==> src/rtl/water_district.sv <==
// Water district cistern controller: serves demand, requests refills, rations on repeated shortages.
// Optional energy accumulator enabled by defining WATER_DISTRICT_ENERGY_EN.
module water_district #(
   parameter logic [7:0]  CAP       = 8'd64,
   parameter logic [7:0]  TARGET    = 8'd32,
   parameter int unsigned RATION_TH = 4
) (
   input  logic        clk,
   input  logic        rst,
   input  logic        en,
   input  logic [7:0]  usage,
   input  logic [7:0]  supply,
   input  logic [7:0]  power,
   output logic [7:0]  req,
   output logic [7:0]  level,
   output logic [7:0]  served,
   output logic        spill,
   output logic [7:0]  shortfall,
   output logic [1:0]  state,
   output logic [15:0] energy
);
   typedef enum logic [1:0] {IDLE = 2'd0, NORMAL = 2'd1, RATION = 2'd2, RECOVER = 2'd3} state_t;

   state_t     state_q, state_d;
   logic [7:0] req_q, req_d, level_q, level_d, served_q, served_d, shortfall_q, shortfall_d;
   logic       spill_q, spill_d;
   logic [3:0] consec_q, consec_d;
   logic [2:0] clean_q, clean_d;
   logic [7:0] usage_eff, deficit;
   logic [8:0] avail, remain, need_sum;
   logic [5:0] need;
   logic       short_cyc;

   always_comb begin
      // A district waking from IDLE with en=1 serves demand at full rate that same cycle.
      usage_eff = 8'd0;
      if (en) begin
         if (state_q == RATION) usage_eff = {1'b0, usage[7:1]};
         else                   usage_eff = usage;
      end
      avail    = {1'b0, level_q} + {1'b0, supply};
      served_d = ({1'b0, usage_eff} < avail) ? usage_eff : avail[7:0];
      remain   = avail - {1'b0, served_d};
      spill_d  = remain > {1'b0, CAP};
      level_d  = spill_d ? CAP : remain[7:0];
      deficit  = (TARGET > level_d) ? (TARGET - level_d) : 8'd0;
      need_sum = {1'b0, deficit} + {1'b0, usage_eff};
      need     = (need_sum > 9'd63) ? 6'd63 : need_sum[5:0];
      req_d    = en ? {need, 2'b00} : 8'd0;

      short_cyc   = en && (served_d < usage_eff);
      shortfall_d = (short_cyc && shortfall_q != 8'hFF) ? shortfall_q + 8'd1 : shortfall_q;
      consec_d    = short_cyc ? ((consec_q == 4'hF) ? consec_q : consec_q + 4'd1) : 4'd0;

      // Clean count only survives while staying in RECOVER, so entry always starts from zero.
      clean_d = 3'd0;
      state_d = state_q;
      if (!en) begin
         state_d = IDLE;
      end else begin
         case (state_q)
            IDLE:    state_d = NORMAL;
            NORMAL:  if (32'(consec_d) >= RATION_TH) state_d = RATION;
            RATION:  if (level_d >= TARGET) state_d = RECOVER;
            RECOVER: begin
               if (short_cyc) begin
                  state_d = RATION;
               end else begin
                  clean_d = clean_q + 3'd1;
                  if (clean_q == 3'd3) state_d = NORMAL;
               end
            end
            default: state_d = IDLE;
         endcase
      end
   end

   always_ff @(posedge clk or posedge rst) begin
      if (rst) begin
         state_q     <= IDLE;
         req_q       <= 8'd0;
         level_q     <= 8'd0;
         served_q    <= 8'd0;
         spill_q     <= 1'b0;
         shortfall_q <= 8'd0;
         consec_q    <= 4'd0;
         clean_q     <= 3'd0;
      end else begin
         state_q     <= state_d;
         req_q       <= req_d;
         level_q     <= level_d;
         served_q    <= served_d;
         spill_q     <= spill_d;
         shortfall_q <= shortfall_d;
         consec_q    <= consec_d;
         clean_q     <= clean_d;
      end
   end

   assign req       = req_q;
   assign level     = level_q;
   assign served    = served_q;
   assign spill     = spill_q;
   assign shortfall = shortfall_q;
   assign state     = state_q;

`ifdef WATER_DISTRICT_ENERGY_EN
   logic [15:0] energy_q, energy_d;
   logic [16:0] energy_sum;

   always_comb begin
      energy_sum = {1'b0, energy_q} + {9'd0, power};
      energy_d   = energy_q;
      if (en) energy_d = energy_sum[16] ? 16'hFFFF : energy_sum[15:0];
   end

   always_ff @(posedge clk or posedge rst) begin
      if (rst) energy_q <= 16'd0;
      else     energy_q <= energy_d;
   end

   assign energy = energy_q;
`else
   logic unused_power;
   assign unused_power = ^power;
   assign energy       = 16'h0000;
`endif
endmodule
==> config.mk <==
export PLATFORM = ihp-sg13g2
export DESIGN_NAME = water_district
export DESIGN_NICKNAME = d
export VERILOG_FILES = /design/src/rtl/water_district.sv
export SDC_FILE = /design/constraint.sdc
export NUM_CORES = 1
export LEC_CHECK = 0
export BUFFER_PORTS_ARGS = -buffer_cell sg13g2_buf_2
export CORE_MARGIN = 24
export CORE_UTILIZATION = 41
export DETAILED_ROUTE_END_ITERATION = 10
export MAX_ROUTING_LAYER = Metal4
export PLACE_DENSITY = 0.65
export SLEW_MARGIN = 20
export SYNTH_ARGS = -nofsm -noshare
export SYNTH_HDL_FRONTEND = slang
export SYNTH_SLANG_ARGS = --single-unit
==> constraint.sdc <==
create_clock -name clk -period 2.76 [get_ports clk]
set_input_delay 0.552 -clock clk [delete_from_list [all_inputs] [get_ports clk]]
set_output_delay 0.552 -clock clk [all_outputs]
set_load 0.005 [all_outputs]
==> run_summary.xml <==
<?xml version="1.0" encoding="UTF-8"?>
<metrics>
  <group name="route">
    <metric name="first_pass_iters" unit="">4</metric>
    <metric name="vias_per_cell" unit="">5.522</metric>
    <metric name="drt_first_iter_violations" unit="">223</metric>
    <metric name="postRouteAntennaNets" unit="">0</metric>
    <metric name="drt-wirelength-per-cell" unit="µm">21.85</metric>
    <metric name="routed_wirelength" unit="mm">13.35</metric>
    <metric name="routed-via-count" unit="">3374</metric>
    <metric name="drt_drc_violations_left" unit="">0</metric>
  </group>
  <group name="sta">
    <metric name="min_period_over_period" unit="%">100.9</metric>
    <metric name="hold_slack" unit="ns">0.2864</metric>
    <metric name="number_of_pins_with_negative_max_slew_slack_in_the_final_report" unit="">0</metric>
    <metric name="hold_violations" unit="">0</metric>
    <metric name="finClkSkew" unit="ns">0.007812</metric>
    <metric name="rsz0062_at_grt" unit="">true</metric>
    <metric name="drv_fanout" unit="">0</metric>
    <metric name="timing.setup.tns" unit="ns">-0.1040</metric>
    <metric name="min_period" unit="ns">2.785</metric>
    <metric name="worst_slack" unit="ns">-0.02509</metric>
    <metric name="maxClockFrequency" unit="MHz">359.1</metric>
    <metric name="worstMarginPinSlew" unit="ns">0.4815</metric>
    <metric name="setup_viol" unit="">5</metric>
    <metric name="maxSlewHeadroom" unit="%">80.80</metric>
  </group>
  <group name="final_layout">
    <metric name="post-route-cell-area" unit="mm²">0.007381</metric>
    <metric name="post_route_cells_drive_above_1_share" unit="%">13.91</metric>
    <metric name="antenna_diode_count" unit="">0</metric>
    <metric name="final_cells" unit="">611</metric>
    <metric name="layout-area-overhead-vs-synth" unit="%">28.73</metric>
    <metric name="layout.filler_cells" unit="">814</metric>
    <metric name="finish.net_count" unit="">639</metric>
  </group>
  <group name="clock_network">
    <metric name="cts.path.max_buffers" unit="">2</metric>
    <metric name="clkLatencyLatePin" unit="ns">0.23</metric>
    <metric name="postCtsHoldBufs" unit="">0</metric>
    <metric name="clk_pin_slew_worst_paths" unit="ns">0.04</metric>
    <metric name="number_of_cts_inserted_buffers" unit="">9</metric>
    <metric name="clock_root_buffer_master" unit="">sg13g2_buf_4</metric>
    <metric name="clock_sinks" unit="">39</metric>
    <metric name="clock_tree_from_tritoncts" unit="">done</metric>
    <metric name="number_of_levels_in_the_clock_h_tree" unit="">3</metric>
  </group>
  <group name="yosys">
    <metric name="syn-instance-count" unit="">423</metric>
    <metric name="ys_ff_latch" unit="">39</metric>
    <metric name="syn_avg_cell_area" unit="µm²">13.55</metric>
    <metric name="ys_warn_count" unit="">1</metric>
    <metric name="synth_cell_type_count" unit="">33</metric>
    <metric name="post_synthesis_cell_area" unit="mm²">0.005734</metric>
    <metric name="ys_seq_area_share" unit="%">33.32</metric>
    <metric name="ys_dominant_reg_cell" unit="">sg13g2_dfrbpq_1</metric>
  </group>
  <group name="pwr">
    <metric name="reported_net_switching_power" unit="µW">766.9</metric>
    <metric name="power.share.switching" unit="%">32.23</metric>
    <metric name="clock_share_of_power" unit="%">10.9</metric>
    <metric name="p_int" unit="mW">1.612</metric>
    <metric name="power_share_of_the_combinational_group" unit="%">45.1</metric>
    <metric name="power_density" unit="mW/mm²">322.4</metric>
    <metric name="power.ir.vdd_worst" unit="V">0.006509</metric>
    <metric name="power_leakage" unit="nW">404.2</metric>
    <metric name="sequentialPowerShare" unit="%">44.0</metric>
  </group>
  <group name="floorplan">
    <metric name="tap_cells" unit="">0</metric>
    <metric name="design.core.area" unit="mm²">0.01339</metric>
    <metric name="boundaryPins" unit="">78</metric>
    <metric name="floorplan.die_area" unit="mm²">0.02764</metric>
    <metric name="die_height" unit="µm">166.3</metric>
    <metric name="dieWidth" unit="µm">166.3</metric>
    <metric name="placementRows" unit="">30</metric>
    <metric name="initial_utilization" unit="%">42.82</metric>
  </group>
  <group name="hold_path">
    <metric name="hold_path_class" unit="">register to register</metric>
  </group>
  <group name="placed_design">
    <metric name="dp.cells" unit="">596</metric>
    <metric name="count_of_buffers_inserted_at_the_top_level_ports" unit="">50</metric>
    <metric name="detailedPlacementHpwl" unit="mm">11.08</metric>
    <metric name="post_dp_cell_area" unit="mm²">0.007105</metric>
    <metric name="routability_driven_placement_congestion_ratio" unit="">0.6737</metric>
  </group>
  <group name="global_routing">
    <metric name="antenna_found_initial" unit="">0</metric>
    <metric name="groute.usage.overall" unit="%">9.045</metric>
    <metric name="global_route_wire_length_before_repair" unit="mm">21.43</metric>
    <metric name="gr-total-overflow" unit="">0</metric>
    <metric name="grt_start_max_net_pins" unit="">9</metric>
    <metric name="first_global_vias" unit="">3505</metric>
  </group>
  <group name="status">
    <metric name="outcome" unit="">complete, but fails checks</metric>
    <metric name="violations" unit="">setup timing</metric>
  </group>
  <group name="critical_path">
    <metric name="timing.critical_path.to_type" unit="">register</metric>
    <metric name="timing.critical_path.from_type" unit="">input pin</metric>
    <metric name="worstPathRequired" unit="ns">2.85</metric>
    <metric name="crit_type" unit="">input pin to register</metric>
    <metric name="cp_arrival" unit="ns">2.88</metric>
    <metric name="critPathMaxFanout" unit="">5</metric>
  </group>
  <group name="job">
    <metric name="timing.max_cap.violations" unit="">0</metric>
  </group>
</metrics>
cell usage after synthesis (2+ instances only):
cell | n | area share [%]
sg13g2_nor2_1 | 40 | 5.1
sg13g2_nand4_1 | 6 | 1.1
sg13g2_nor3_1 | 17 | 2.7
sg13g2_buf_1 | 36 | 4.6
sg13g2_o21ai_1 | 34 | 5.4
sg13g2_nor2b_1 | 4 | 0.63
sg13g2_nand2_1 | 37 | 4.7
sg13g2_buf_2 | 5 | 0.79
sg13g2_dfrbpq_1 | 39 | 33
sg13g2_mux2_1 | 9 | 2.8
sg13g2_nand3_1 | 21 | 3.3
sg13g2_xnor2_1 | 30 | 7.6
sg13g2_and3_1 | 8 | 1.8
sg13g2_inv_1 | 7 | 0.66
sg13g2_a22oi_1 | 7 | 1.3
sg13g2_nand2b_1 | 8 | 1.3
sg13g2_nor4_1 | 8 | 1.5
sg13g2_and4_1 | 2 | 0.51
sg13g2_a221oi_1 | 11 | 2.8
sg13g2_xor2_1 | 12 | 3.0
sg13g2_nand3b_1 | 4 | 0.89
sg13g2_a21o_1 | 11 | 2.4
sg13g2_or2_1 | 5 | 0.79
sg13g2_a21oi_1 | 30 | 4.7
sg13g2_nor2_2 | 3 | 0.57
sg13g2_or3_1 | 7 | 1.6
sg13g2_and2_1 | 16 | 2.5
cell families (layout without fill, tap and decap cells):
group / after synthesis / after routing / share of synthesized area [%]
buffers and inverters: 50 / 220 / 6.678
DFF: 39 / 39 / 33.32
xor gates and xnor gates: 42 / 42 / 10.63
muxes: 9 / 9 / 2.848
AOI/OAI and AO/OA: 93 / 93 / 16.67
other: 1 / 19 / 0.1266
and+or+nand+nor: 189 / 189 / 29.72
cell usage in the layout, fill, tap and decap left out, types with 19 or more instances in the layout:
master / Yosys / final
sg13g2_buf_1: 36 / 140
sg13g2_nor2_1: 40 / 39
sg13g2_nand3_1: 21 / 21
sg13g2_nand2_1: 37 / 35
sg13g2_buf_2: 5 / 58
sg13g2_xnor2_1: 30 / 30
sg13g2_o21ai_1: 34 / 34
sg13g2_dfrbpq_1: 39 / 39
sg13g2_tielo: 1 / 19
sg13g2_a21oi_1: 30 / 27
repair_timing:
item / in CTS / in global routing
endpoints found under the setup margin: 5 / 22
resized for setup: 1 / 12
pin swaps: 8 / 8
setup buffers: 2 / 3
state kept, by name, indices dropped and copies added, names as in the netlist:
register and cells:
req 6, spill 1, clean_q 3, level 7
state 2, consec_q 4, shortfall 8, served 8
stage by stage:
stage,power [mW],worst slack (ns),util (%)
after global routing,2.556,-0.2262,55.12
final,2.380,-0.02509,55.12
after floorplan,1.671,-0.04677,-
after global placement,2.079,-0.2248,53.06
after detailed placement,2.107,-0.2747,53.06
after CTS,2.376,0.007330,54.20
cell type report:
class	count	area, µm²	area share, %
Clock buffer	9	130.6	1.770
Clock inverter	1	5.443	0.07375
Inverter	7	38.10	0.5162
Multi-Input combinational cell	333	3473	47.05
Sequential cell	39	1911	25.88
Tie cell	19	137.9	1.868
Timing Repair Buffer	203	1686	22.84
worst paths after layout:
| check | start | end | cells past startpoint | slack (ns) |
|---|---|---|---|---|
| hold reg to reg | clean_q[0] | clean_q[0] | 1 | 0.29 |
| setup reg to reg | level[0] | req[2] | 17 | 0.08 |
| setup / recovery | supply[0] | req[2] | 17 | -0.03 |
| max in group asynchronous | rst | level[4] | 5 | 1.46 |
| min in group asynchronous | rst | state[1] | 2 | 0.64 |
| hold / removal | clean_q[0] | clean_q[0] | 1 | 0.29 |
per-layer routing:
layer,GRT usage (%),wire [µm],up-vias
Metal5,-,0,-
Metal4,0,342,0
Metal3,10.91,6188,53
Metal1,-,-,1843
Metal2,15.69,6822,1478
power groups by stage:
stage	combinational, mW	clock, mW	sequential (mW)
finish	1.07	0.259	1.05
global route	1.20	0.292	1.06
CTS	1.06	0.270	1.05
detailed placement	1.05	0	1.06
global placement	1.03	0	1.05
floorplan	0.624	0	1.05
critical path: stages:
cell	delay [ns]
sg13g2_buf_16	0.06
sg13g2_a22oi_1	0.12
sg13g2_buf_2	0.13
sg13g2_nor2_2	0.05
sg13g2_a221oi_1	0.23
sg13g2_nor2_2	0.10
sg13g2_xnor2_1	0.12
sg13g2_or4_1	0.24
sg13g2_a221oi_1	0.24
sg13g2_nor3_2	0.10
sg13g2_a221oi_1	0.19
sg13g2_buf_2	0.13
sg13g2_o21ai_1	0.08
sg13g2_a221oi_1	0.21
sg13g2_o21ai_1	0.11
sg13g2_and4_2	0.13
sg13g2_o21ai_1	0.09
Power figures use the tool's default switching activity.
